<file path="src/rtl/add12u_rr_arbiter.sv">
// add12u_rr_arbiter: round-robin arbiter that shares one 12-bit unsigned adder
// among NREQ requesters and returns one tagged, registered, back-pressurable
// response per accepted operand pair.
// Build option: define ADD12U_ARB_EXACT_EN to use the exact 13-bit sum instead
// of the approximate add12u_0M4 function.
module add12u_rr_arbiter #(
  parameter int NREQ = 4,
  parameter int IDW  = $clog2(NREQ)
) (
  input  logic               clk,
  input  logic               rst_n,
  input  logic [NREQ-1:0]    req_valid,
  output logic [NREQ-1:0]    req_ready,
  input  logic [NREQ*12-1:0] req_a,
  input  logic [NREQ*12-1:0] req_b,
  output logic               resp_valid,
  input  logic               resp_ready,
  output logic [IDW-1:0]     resp_id,
  output logic [12:0]        resp_sum,
  output logic [15:0]        op_count
);

  // Shared adder. Only bit 2 of A feeds the upper add as a carry-in; the low
  // three result bits come straight from the operands.
  function automatic logic [12:0] add_f(input logic [11:0] a, input logic [11:0] b);
`ifdef ADD12U_ARB_EXACT_EN
    return {1'b0, a} + {1'b0, b};
`else
    logic [9:0] hi;
    hi = {1'b0, a[11:3]} + {1'b0, b[11:3]} + {9'b0, a[2]};
    return {hi, b[2], b[1], a[0]};
`endif
  endfunction

  logic [IDW-1:0] ptr_q, ptr_d;
  logic           resp_valid_q, resp_valid_d;
  logic [IDW-1:0] resp_id_q, resp_id_d;
  logic [12:0]    resp_sum_q, resp_sum_d;
  logic [15:0]    op_count_q, op_count_d;

  logic [11:0]    a_arr [NREQ];
  logic [11:0]    b_arr [NREQ];
  logic           found;
  logic [IDW-1:0] grant_idx;
  logic [IDW:0]   cand;
  logic           can_accept;
  logic           xfer;

  assign can_accept = !resp_valid_q || resp_ready;
  assign xfer       = rst_n && found && can_accept;

  // Unpack the flat operand buses and drive the one-hot ready vector.
  generate
    for (genvar gi = 0; gi < NREQ; gi++) begin : g_lane
      assign a_arr[gi]     = req_a[12*gi +: 12];
      assign b_arr[gi]     = req_b[12*gi +: 12];
      assign req_ready[gi] = xfer && (grant_idx == IDW'(gi));
    end
  endgenerate

  // Search req_valid from ptr upward with wrap; the first set bit wins.
  always_comb begin
    found     = 1'b0;
    grant_idx = '0;
    cand      = '0;
    for (int i = 0; i < NREQ; i++) begin
      cand = {1'b0, ptr_q} + (IDW+1)'(i);
      if (cand >= (IDW+1)'(NREQ)) begin
        cand = cand - (IDW+1)'(NREQ);
      end
      if (!found && req_valid[cand[IDW-1:0]]) begin
        found     = 1'b1;
        grant_idx = cand[IDW-1:0];
      end
    end
  end

  // Next state: load on transfer (overwriting any result being drained),
  // otherwise clear valid on drain, otherwise hold.
  always_comb begin
    ptr_d        = ptr_q;
    resp_valid_d = resp_valid_q;
    resp_id_d    = resp_id_q;
    resp_sum_d   = resp_sum_q;
    op_count_d   = op_count_q;
    if (xfer) begin
      resp_valid_d = 1'b1;
      resp_id_d    = grant_idx;
      resp_sum_d   = add_f(a_arr[grant_idx], b_arr[grant_idx]);
      ptr_d        = (grant_idx == IDW'(NREQ-1)) ? '0 : grant_idx + IDW'(1);
      if (op_count_q != 16'hFFFF) begin
        op_count_d = op_count_q + 16'd1;
      end
    end else if (resp_valid_q && resp_ready) begin
      resp_valid_d = 1'b0;
    end
  end

  // State register with synchronous active-low reset.
  always_ff @(posedge clk) begin
    if (!rst_n) begin
      ptr_q        <= '0;
      resp_valid_q <= 1'b0;
      resp_id_q    <= '0;
      resp_sum_q   <= '0;
      op_count_q   <= '0;
    end else begin
      ptr_q        <= ptr_d;
      resp_valid_q <= resp_valid_d;
      resp_id_q    <= resp_id_d;
      resp_sum_q   <= resp_sum_d;
      op_count_q   <= op_count_d;
    end
  end

  assign resp_valid = resp_valid_q;
  assign resp_id    = resp_id_q;
  assign resp_sum   = resp_sum_q;
  assign op_count   = op_count_q;

endmodule

</file>
<file path="config.mk">
export PLATFORM = ihp-sg13g2
export DESIGN_NAME = add12u_rr_arbiter
export DESIGN_NICKNAME = d
export VERILOG_FILES = /design/src/rtl/add12u_rr_arbiter.sv
export SDC_FILE = /design/constraint.sdc
export NUM_CORES = 1
export LEC_CHECK = 0
export BUFFER_PORTS_ARGS = -buffer_cell sg13g2_buf_4
export CORE_MARGIN = 25
export CORE_UTILIZATION = 53
export CTS_CLUSTER_DIAMETER = 200
export DETAILED_ROUTE_END_ITERATION = 10
export GPL_ROUTABILITY_DRIVEN = 1
export HOLD_SLACK_MARGIN = 0.15
export PLACE_DENSITY_LB_ADDON = 0.12
export SETUP_SLACK_MARGIN = 0.02
export SYNTH_ARGS = -nofsm -noshare
export SYNTH_HDL_FRONTEND = slang
export SYNTH_SLANG_ARGS = --single-unit
</file>
<file path="constraint.sdc">
create_clock -name clk -period 3.1 [get_ports clk]
set_input_delay 0.62 -clock clk [delete_from_list [all_inputs] [get_ports clk]]
set_output_delay 0.62 -clock clk [all_outputs]
set_load 0.02 [all_outputs]
</file>
## After elaboration in Yosys (flattened, before gate mapping)

Index checks and enable logic that the tools add are counted.

| cells by class | value |
|---|---|
| magnitude comparators | 9 |
| $mul | 0 |
| divide/modulo/power cells | 0 |
| bitwise gates (word level) | 1 |
| shifts and indexed selects | 0 |
| equal/unequal tests | 4 |
| reductions and logical operators | 18 |
| add/sub/neg operators | 11 |
| multiplexer cells | 29 |

Operators by type and width:

| operator | count |
|---|---|
| 12-bit binary-select mux with 2-bit select | 2 |
| 12-bit two-way mux | 4 |
| 2-bit two-way mux | 9 |
| 16-bit by 1-bit adder with 16-bit output, second input constant | 1 |
| 16-bit inequality test, second input constant | 1 |
| 3-bit greater-or-equal comparator, second input constant | 4 |
| 2-bit by 3-bit < comparator with 1-bit output, second input constant | 4 |
| 10-bit by 1-bit adder with 10-bit output | 1 |
| 9-bit by 9-bit adder with 10-bit output | 1 |
| 1-bit logical AND | 10 |
| 1-bit two-way mux | 10 |
| 1-bit binary-select mux with 2-bit select | 4 |
| 2-bit by 1-bit subtractor with 2-bit output, second input constant | 4 |
| 2-bit by 2-bit adder with 3-bit output, second input constant | 2 |
| 2-bit == test, second input constant | 2 |
| 1-bit zero test | 4 |
| 2-bit by 1-bit adder with 3-bit output, second input constant | 1 |
| 2-bit by 3-bit greater-or-equal comparator with 1-bit output, second input constant | 1 |
| 2-bit inverter with 3-bit output | 1 |
| 2-bit by 1-bit adder with 2-bit output, second input constant | 1 |
| 2-bit by 1-bit == test with 1-bit output, second input constant | 1 |
| 2-bit zero test | 1 |
| 2-bit AND reduction | 1 |
| 2-bit nonzero test | 1 |
| 1-bit logical OR | 1 |

| word-level totals | value |
|---|---|
| memories kept | 0 |
| memory bits (writable) | 0 |
| flip-flop bits (word level) | 34 |
| bits of input ports | 103 |
| latch bits | 0 |
| ROM bits | 0 |

## Depth between registers and ports, before layout

Gate-level depths: netlist of the first run.

| logic depth | value |
|---|---|
| word-level depth | 20 |
| gate-level depth with buffers | 14 |
| gate-level depth less buffers | 11 |

## Worst setup path after synthesis of the first run

No wires, ideal clock.

| path | value |
|---|---|
| path type | input port to output port |
| from | input req_valid[0] |
| to | output req_ready[3] |
| path buffers | 4 |
| stages | 9 |
| required time | 2480 ps |
| arrival | 1724 ps |
| setup slack | 756 ps |
| cell sequence | a21oi_2 -> o21ai_1 -> a22oi_1 -> buf_4 -> buf_16 -> buf_8 -> buf_1 -> inv_1 -> nor3_1 |

| between the ends | value |
|---|---|
| cells in the longest elaborated chain, start to end | 15 |

Ends and longest elaborated chain:

| element | RTL line | source |
|---|---|---|
| start: declaration | 12 | `input logic [NREQ-1:0] req_valid,` |
| 1-bit binary-select mux with 2-bit select | 71 | `if (!found && req_valid[cand[IDW-1:0]]) begin` |
| 1-bit two-way mux (implied by the code) | 71 |  |
| 1-bit two-way mux | 71 |  |
| 1-bit zero test | 71 |  |
| 1-bit logical AND | 71 |  |
| 1-bit two-way mux | 71 |  |
| 1-bit zero test | 71 |  |
| 1-bit logical AND | 71 |  |
| 1-bit two-way mux | 71 |  |
| 1-bit zero test | 71 |  |
| 1-bit logical AND | 71 |  |
| 1-bit two-way mux | 71 |  |
| 1-bit logical AND (2 in a row) | 50 | `assign xfer = rst_n && found && can_accept;` |
| 1-bit logical AND (*) | 57 | `assign req_ready[gi] = xfer && (grant_idx == IDW'(gi));` |
| end: declaration | 13 | `output logic [NREQ-1:0] req_ready,` |

Mark *: on every way between the ends. The rest lies on a longest branch, timed or not. The select of a mux whose other input is x is not followed.

## Worst setup path in the final report of the first run

| path | value |
|---|---|
| from | input req_valid[0] |
| to | register resp_sum_q[12], in the netlist resp_sum[12] |

| between the ends | value |
|---|---|
| cells in the longest elaborated chain, start to end | 18 |

Ends and longest elaborated chain:

| element | RTL line | source |
|---|---|---|
| 1-bit binary-select mux with 2-bit select | 71 |  |
| 1-bit two-way mux (implied by the code) | 71 |  |
| 1-bit two-way mux | 71 |  |
| 1-bit zero test | 71 |  |
| 1-bit logical AND | 71 |  |
| 1-bit two-way mux | 71 |  |
| 1-bit zero test | 71 |  |
| 1-bit logical AND | 71 |  |
| 1-bit two-way mux | 71 |  |
| 1-bit zero test | 71 |  |
| 1-bit logical AND | 71 |  |
| 2-bit two-way mux | 71 |  |
| 2-bit inverter with 3-bit output (implied by the code) | 89 | `resp_sum_d = add_f(a_arr[grant_idx], b_arr[grant_idx]);` |
| 12-bit binary-select mux with 2-bit select | 89 |  |
| 12-bit two-way mux (implied by the code) (2 in a row) | 89 |  |
| 9-bit by 9-bit adder with 10-bit output | 30 | `hi = {1'b0, a[11:3]} + {1'b0, b[11:3]} + {9'b0, a[2]};` |
| 10-bit by 1-bit adder with 10-bit output | 30 |  |
| end signal: assignment | 111 | `resp_sum_q <= resp_sum_d;` |
| end: declaration | 38 | `logic [12:0] resp_sum_q, resp_sum_d;` |

Several ways; a longest one is shown, not always the timed one. The select of a mux whose other input is x is not followed.
A chain may end at the register's enable or synchronous reset.

==> impl_metrics.toml, run 1 <==
[clock_network]
cts_buffers = 9
cts_hold_buf = 0
clk_root_buffer_cell = "buf_4"
cts_tree = "built"
clock_path_buffers = 2
cts_resized = 0
h-tree-depth = 3
clk_pin_slew_worst_paths_ns = 0.04
clkSinkCount = 34
post-cts-setup-buffers = 0
insertion_delay_ns = 0.22

[yosys]
ys_seq_elements = 34
yosysTopAreaCellShare_pct = 34.3
synth-seq-area-share_pct = 34.3
synth_cell_types = 33
yosys-top-cells-count = "dfrbpq_1, xnor2_1, inv_1"
synth_cells = 277
synthFlopType = "dfrbpq_1"
yosysMostFrequentCell = "dfrbpq_1"
yosysTopAreaCell = "dfrbpq_1"
syn_avg_cell_area_um2 = 17.5
yosys_warnings = 1
syn_area_mm2 = 0.00486
synth_area_leaders = "dfrbpq_1, mux4_1, xnor2_1"

[critical_path]
crit_type = "in -> reg"
path_max_fanout = 8
max_stage_delay_ns = 0.26
crit_chain = "buf_4, nand2b_1, and2_1, a22oi_1, buf_2, buf_1, buf_2, mux4_1, and2_1, inv_1, a21oi_1, nand4_1, mux2_1, a22oi_1, o21ai_1"
endpoint_kind = "flop"
start_kind = "input port"
cp_data_arrival_time_ns = 2.70
crit_family = "buffers and inverters"
crit_slowest_cell = "a22oi_1"
crit_buf_inv = 5
crit_required_ns = 3.19

[routing]
first_pass_iters = 4
routedWlPerCell_um = 26.9
via_count = 2411
first_iter_violations = 143
drc = 0
wirelength_um = 12300
antenna_left = 0
vias_per_cell = 5.29

[power_and_ir_drop]
power_density_mw_per_mm2 = 215
ir_worst_vdd_mv = 3.43
power_leakage_nw = 164

[timing]
hold_viol = 0
slew_headroom_pct = 86.7
tns_ns = 0
min_period_ns = 2.60
layout_setup_ws_ns = 0.497
finalSetupViolCount = 0
fin_skew_ns = 0.00301
drv_fanout = 0
maxSlewViolCount = 0
grt_setup_unrepaired = "false"
worst_pin_slew_ns = 0.334
fin_hold_ws_ns = 0.292
fmax_ghz = 0.384
min_period_over_period_pct = 84.0

[global_route]
grt_max_degree = 9
grt_pass1_vias = 2608
grt_pass1_wl_um = 18800
grt_usage_pct = 8.10
grt_antenna_before_repair = 0
globalRouteOverflowTotal = 0

[die]
tapCellCount = 0
boundaryPins = 139
start_util_pct = 56.3
core_mm2 = 0.00862
die-area_mm2 = 0.0212
die_h_um = 146
rows = 24
die_w_um = 146

[place]
dp_slack_ns = 0.251
place.gp.congestion = 0.581
placedCellCount = 441
io_buffers = 130
place_hpwl_um = 10900

[finish]
n_antenna_cell = 0
drive_gt1_share_pct = 32.2
stdcell_count = 456
nNetsFinal = 555
area_growth_pct = 44.2

[min_path]
hold_class = "reg -> reg"

[outcome]
status = "finished, final reports clean"

[flow_run]
maxCapViolCount = 0
==> power breakdown <==
group          switching, mW  internal [mW]
clock network          0.102          0.112
registers             0.0257          0.684
logic                  0.259          0.325
==> through the flow <==
step,utilization [%],cell area [um^2],total power [mW]
2_1_floorplan,-,5090,1.11
3_3_place_gp,79.3,6840,1.29
3_5_place_dp,79.3,6840,1.30
4_1_cts,81.2,7000,1.52
5_1_grt,81.2,7000,1.59
6_report,81.2,7000,1.51
==> flip-flops by register name, summed over array words and instances, names as in the netlist <==
| register | cells |
|---|---|
| resp_sum | 13 |
| resp_id | 2 |
| op_count | 16 |
| resp_valid | 1 |
| ptr_q | 2 |
==> layer usage <==
| layer | share of wire, % | track usage, % | routed length [um] | up-vias |
|---|---|---|---|---|
| Metal5 | 0 | 0 | 0 | - |
| Metal4 | 1.2 | 0 | 144 | 0 |
| Metal3 | 43 | 12.1 | 5260 | 23 |
| Metal2 | 56 | 21.3 | 6880 | 1047 |
| Metal1 | - | - | - | 1341 |
==> logic make-up (layout without fill, tap and decap cells) <==
| kind of cell | Yosys count | after routing | share of synthesized area, % |
|---|---|---|---|
| compound gates | 44 | 44 | 9.23 |
| xor+xnor | 33 | 33 | 9.87 |
| mux | 27 | 27 | 20.8 |
| flops | 34 | 34 | 34.3 |
| buf+inv | 46 | 192 | 9.45 |
| other cells | 1 | 34 | 0.149 |
| simple gates | 92 | 92 | 16.2 |
==> worst paths after layout <==
kind	startpoint	end	slack (ns)	cells after the start
hold reg to reg	resp_sum[6]	resp_sum[6]	0.29	2
hold / removal	resp_sum[6]	resp_sum[6]	0.29	2
setup reg to reg	ptr_q[1]	resp_sum[12]	0.73	14
setup / recovery	req_valid[0]	resp_sum[12]	0.50	15
==> worst reg2reg max path: stages (launching register included) <==
cell	delay, ns
dfrbpq_1	0.24
inv_1	0.08
and2_1	0.08
a22oi_1	0.26
buf_2	0.23
buf_1	0.18
buf_2	0.20
mux4_1	0.17
and2_1	0.14
inv_1	0.05
a21oi_1	0.10
nand4_1	0.16
mux2_1	0.19
a22oi_1	0.07
o21ai_1	0.09
==> layout make-up <==
| class | instances | area [um^2] |
|---|---|---|
| flip-flops and latches | 34 | 1670 |
| clock buffers | 9 | 131 |
| inverters | 29 | 160 |
| multi-input cells | 196 | 2720 |
| repair buffers | 148 | 2040 |
| clock inverters | 6 | 32.7 |
| fillers | 335 | 1620 |
| tie cells | 34 | 247 |
==> layout by cell type (no fill, tap or decap), types with 4 or more instances in the layout <==
cell,netlist,routed
o21ai_1,20,20
a21oi_1,9,9
xor2_1,4,4
nand3_1,21,21
inv_1,28,34
buf_4,2,139
nand2_1,17,17
a21o_1,6,6
and2_1,14,14
tiehi,1,34
dfrbpq_1,34,34
a22oi_1,6,6
buf_1,8,13
xnor2_1,29,29
mux4_1,26,26
buf_2,0,4
nor2_1,24,24
No activity file was read; power rests on OpenSTA's default activity.
==> run 2: changes to the inputs <==
--- a/config.mk
+++ b/config.mk
@@ -7,7 +7,7 @@
 export LEC_CHECK = 0
 export BUFFER_PORTS_ARGS = -buffer_cell sg13g2_buf_4
 export CORE_MARGIN = 25
-export CORE_UTILIZATION = 53
+export CORE_UTILIZATION = 50
 export CTS_CLUSTER_DIAMETER = 200
 export DETAILED_ROUTE_END_ITERATION = 10
 export GPL_ROUTABILITY_DRIVEN = 1
==> constraint.sdc (replaced) <==
create_clock -name clk -period 2.7 [get_ports clk]
set_input_delay 0.54 -clock clk [delete_from_list [all_inputs] [get_ports clk]]
set_output_delay 0.54 -clock clk [all_outputs]
set_load 0.02 [all_outputs]
==> impl_metrics.toml, run 2 (synthesized netlist as in run 1, its figures left out) <==
[timing]
tns_ns = 0
finalSetupViolCount = 0
min_period_over_period_pct = 85.9
maxSlewViolCount = 0
min_period_ns = 2.32
grt_setup_unrepaired = "false"
drv_fanout = 0
hold_viol = 0
slew_headroom_pct = 88.9
worst_pin_slew_ns = 0.278
fmax_ghz = 0.431
fin_skew_ns = 0.00381

[critical_path]
crit_chain = "buf_4, nand2b_1, and2_1, a22oi_1, buf_8, buf_1, buf_1, nand2_1, nor2_1, buf_4"
max_stage_delay_ns = 0.23
crit_buf_inv = 5
start_kind = "input port"
crit_slowest_cell = "buf_1"
cp_data_arrival_time_ns = 1.78
crit_required_ns = 2.16
endpoint_kind = "output port"
crit_family = "buffers and inverters"
path_max_fanout = 8
crit_type = "in -> out"

[clock_network]
cts_tree = "built"
insertion_delay_ns = 0.22
post-cts-setup-buffers = 0
cts_buffers = 9
clock_path_buffers = 2
cts_hold_buf = 0
clk_pin_slew_worst_paths_ns = 0.04
cts_resized = 0
h-tree-depth = 3
clkSinkCount = 34
clk_root_buffer_cell = "buf_4"

[global_route]
grt_antenna_before_repair = 0
grt_usage_pct = 7.49
grt_pass1_vias = 2528
grt_pass1_wl_um = 17800
grt_max_degree = 9
globalRouteOverflowTotal = 0

[routing]
first_pass_iters = 4
first_iter_violations = 115
via_count = 2428
routedWlPerCell_um = 26.5
drc = 0
wl_metal2_um = 6770
wirelength_um = 12100
wl_metal3_um = 5180
vias_per_cell = 5.31
wl_metal4_um = 149
antenna_left = 0

[finish]
fin_util_pct = 75.9
drive_gt1_share_pct = 31.7
mostFrequentLayoutCell = "buf_4"
n_antenna_cell = 0
area_growth_pct = 44.7
nNetsFinal = 556
seqCellArea_mm2 = 0.00167
multiInputGateArea_mm2 = 0.00272
largest_reg_flops = 16
fillers = 421
final_cell_mix = "buf_4, inv_1, dfrbpq_1, tiehi, xnor2_1"

[power_and_ir_drop]
power_leakage_nw = 195
ir_worst_vdd_mv = 2.41
power_density_mw_per_mm2 = 247
finalPower_mw = 1.74

[outcome]
status = "finished, final reports clean"

[die]
die_w_um = 149
die_h_um = 149
start_util_pct = 52.5
tapCellCount = 0
core_mm2 = 0.00925
die-area_mm2 = 0.0221
rows = 25
boundaryPins = 139

[place]
place.gp.congestion = 0.568
io_buffers = 130
place_hpwl_um = 10700

[min_path]
hold_class = "reg -> reg"

[flow_run]
maxCapViolCount = 0
==> run 2: cell types whose count changed in the layout (fill, tap and decap cells not counted) <==
cell   before  now
buf_1      13   16
buf_2       4    0
buf_4     139  140
buf_8       1    2
==> run 2: area by class of cell <==
cell class / instances / share of cell area, %
Multi-Input combinational cell: 196 / 38.8
Clock inverter: 6 / 0.465
Sequential cell: 34 / 23.7
Tie cell: 34 / 3.51
Clock buffer: 9 / 1.86
Timing Repair Buffer: 149 / 29.4
Inverter: 29 / 2.27
==> run 2: routing by layer <==
metal | vias up | GRT usage, % | part of all wire [%]
Metal1 | 1338 | - | -
Metal4 | 0 | 0 | 1.2
Metal5 | - | 0 | 0
Metal2 | 1062 | 19.7 | 56
Metal3 | 28 | 11.2 | 43
==> run 2: worst paths after layout <==
| path | slack [ns] | to | depth (start not counted) | start |
|---|---|---|---|---|
| max reg2reg | 0.57 | resp_sum[11] | 14 | ptr_q[0] |
| max | 0.38 | req_ready[0] | 10 | req_valid[0] |
| min reg2reg | 0.29 | resp_sum[6] | 2 | resp_sum[6] |
| min | 0.29 | resp_sum[6] | 2 | resp_sum[6] |
==> run 2: worst register-to-register path: stages, from the launching register on <==
cell,delay (ns)
dfrbpq_1,0.19
nand2b_1,0.11
and2_1,0.09
a22oi_1,0.11
buf_8,0.13
buf_1,0.15
buf_1,0.22
buf_1,0.22
mux4_1,0.20
nor2_1,0.12
inv_1,0.05
nand4_1,0.05
mux2_1,0.19
xnor2_1,0.10
o21ai_1,0.08
==> run 2: through the flow <==
| stage | setup WS, ns | hold WS [ns] | instance area (um^2) | std cells |
|---|---|---|---|---|
| after CTS | 0.390 | 0.293 | 7020 | 457 |
| final | 0.381 | 0.288 | 7020 | 457 |
| after global placement | 0.216 | 0.278 | 6860 | 442 |
| after detailed placement | 0.161 | 0.282 | 6860 | 442 |
| after floorplan | 0.516 | 0.278 | 5090 | 310 |
| after global routing | 0.247 | 0.307 | 7020 | 457 |
==> run 2: report_power, final <==
| group | switching [mW] | internal [mW] | total [mW] |
|---|---|---|---|
| registers | 0.0278 | 0.785 | 0.813 |
| clock network | 0.121 | 0.129 | 0.250 |
| logic | 0.299 | 0.376 | 0.675 |
==> run 3: changes to the inputs <==
--- a/config.mk
+++ b/config.mk
@@ -6,7 +6,6 @@
 export NUM_CORES = 1
 export LEC_CHECK = 0
 export BUFFER_PORTS_ARGS = -buffer_cell sg13g2_buf_4
-export CORE_MARGIN = 25
 export CORE_UTILIZATION = 50
 export CTS_CLUSTER_DIAMETER = 200
 export DETAILED_ROUTE_END_ITERATION = 10
==> constraint.sdc (replaced) <==
create_clock -name clk -period 2.4 [get_ports clk]
set_input_delay 0.48 -clock clk [delete_from_list [all_inputs] [get_ports clk]]
set_output_delay 0.48 -clock clk [all_outputs]
set_load 0.02 [all_outputs]
==> impl_metrics.toml, run 3 (synthesized netlist as in run 1, its figures left out) <==
[routing]
wl_metal4_um = 167
wirelength_um = 11000
first_pass_iters = 4
first_iter_violations = 101
wl_metal2_um = 6150
antenna_left = 0
vias_per_cell = 5.19
via_count = 2376
routedWlPerCell_um = 24.0
drc = 0
wl_metal3_um = 4660

[finish]
mostFrequentLayoutCell = "buf_4"
final_cell_mix = "buf_4, inv_1, dfrbpq_1, tiehi, xnor2_1"
n_antenna_cell = 0
largest_reg_flops = 16
stdcell_count = 458
nNetsFinal = 557
area_growth_pct = 45.4
drive_gt1_share_pct = 32.1

[place]
place_hpwl_um = 9630
placedCellCount = 443
place.gp.congestion = 0.594
io_buffers = 130

[critical_path]
crit_start = "req_valid[0]"
crit_top_cell = "o21ai_1"
crit_required_ns = 2.49
max_stage_delay_ns = 0.25
crit_buf_inv = 3
endpoint_kind = "flop"
crit_type = "in -> reg"
start_kind = "input port"
reg2reg_depth = 13
crit_family = "compound AO/OA/AOI/OAI gates"
crit_chain = "buf_4, nand2b_1, and2_1, a22oi_1, buf_8, buf_1, mux4_1, a21o_1, a221oi_1, o21ai_1, nand4_1, mux2_1, xnor2_1, o21ai_1"
crit_slowest_cell = "a221oi_1"
path_max_fanout = 8
cp_data_arrival_time_ns = 2.26
rr_endpoint = "resp_sum[11]"
reg2reg_from = "ptr_q[1]"
r2r_setup_slack_ns = 0.35

[timing]
fin_skew_ns = 0.00356
min_period_ns = 2.17
grt_setup_unrepaired = "false"
slew_headroom_pct = 90.1
finalSetupViolCount = 0
maxSlewViolCount = 0
tns_ns = 0
drv_fanout = 0
hold_viol = 0
fmax_ghz = 0.461
min_period_over_period_pct = 90.5
worst_pin_slew_ns = 0.249

[die]
tapCellCount = 0
die_h_um = 134
start_util_pct = 52.5
die_w_um = 134
die-area_mm2 = 0.0178
boundaryPins = 139
core_mm2 = 0.00925
rows = 25

[min_path]
hold_path_end = "resp_sum[6]"
hold_class = "reg -> reg"
min-delay-start = "resp_sum[6]"
holdPathStages = 2

[outcome]
status = "finished, final reports clean"

[power_and_ir_drop]
power_density_mw_per_mm2 = 277
power_leakage_nw = 195
ir_worst_vdd_mv = 2.15

[clock_network]
cts_buffers = 9
cts_hold_buf = 0
post-cts-setup-buffers = 0
cts_tree = "built"
clk_root_buffer_cell = "buf_4"
cts_resized = 0
clock_path_buffers = 2
insertion_delay_ns = 0.21
clk_pin_slew_worst_paths_ns = 0.04
h-tree-depth = 3
clkSinkCount = 34

[global_route]
grt_max_degree = 9
grt_antenna_before_repair = 0
globalRouteOverflowTotal = 0
grt_usage_pct = 8.58
grt_pass1_vias = 2584
grt_pass1_wl_um = 17100

[flow_run]
maxCapViolCount = 0
-- run 3: cell types whose count changed in the layout (fill, tap and decap cells not counted) --
| cell | before | now |
|---|---|---|
| buf_8 | 2 | 4 |
| buf_1 | 16 | 15 |
| buf_2 | 0 | 1 |
| buf_4 | 140 | 139 |
-- run 3: power breakdown --
group	internal, mW	switching [mW]	total [mW]
combinational	0.430	0.332	0.762
sequential	0.884	0.0320	0.916
clock	0.145	0.136	0.281
-- run 3: layout make-up --
class                           count  area, um^2
Clock inverter                      6        32.7
Fill cell                         415        2200
Clock buffer                        9         131
Multi-Input combinational cell    196        2720
Tie cell                           34         247
Sequential cell                    34        1670
Timing Repair Buffer              150        2100
Inverter                           29         160
-- run 3: worst max-delay path by stage --
stage | endpoint | slack [ns] | depth (start not counted)
3_5_place_dp | resp_sum[11] | 0.02 | 14
3_3_place_gp | resp_sum[11] | 0.05 | 14
2_1_floorplan | resp_sum[11] | 0.29 | 13
5_1_grt | resp_sum[11] | 0.11 | 14
4_1_cts | resp_sum[11] | 0.24 | 14
6_report | resp_sum[11] | 0.23 | 14
-- run 3: worst reg2reg max path: stages (launching register included) --
cell and delay, ns:
dfrbpq_1 0.22, inv_1 0.08, and2_1 0.08, a22oi_1 0.12
buf_8 0.13, buf_1 0.12, mux4_1 0.20, a21o_1 0.14
a221oi_1 0.25, o21ai_1 0.13, nand4_1 0.08, mux2_1 0.18
xnor2_1 0.10, o21ai_1 0.08
-- run 3: metrics by stage --
stage          power (mW)  hold slack, ns  util (%)  cell area [um^2]  setup WS, ns
2_1_floorplan        1.44           0.278         -              5090         0.292
3_3_place_gp         1.68           0.279      74.5              6890        0.0513
3_5_place_dp         1.69           0.283      74.5              6890        0.0186
4_1_cts              1.97           0.295      76.3              7060         0.239
5_1_grt              2.06           0.309      76.3              7060         0.110
6_report             1.96           0.290      76.3              7060         0.229
-- run 3: metal layers --
layer,part of all wire [%],vias to the layer above,GRT usage (%)
Metal5,0,-,0
Metal4,1.5,0,0
Metal3,42,26,13.0
Metal2,56,1008,22.5
Metal1,-,1342,-
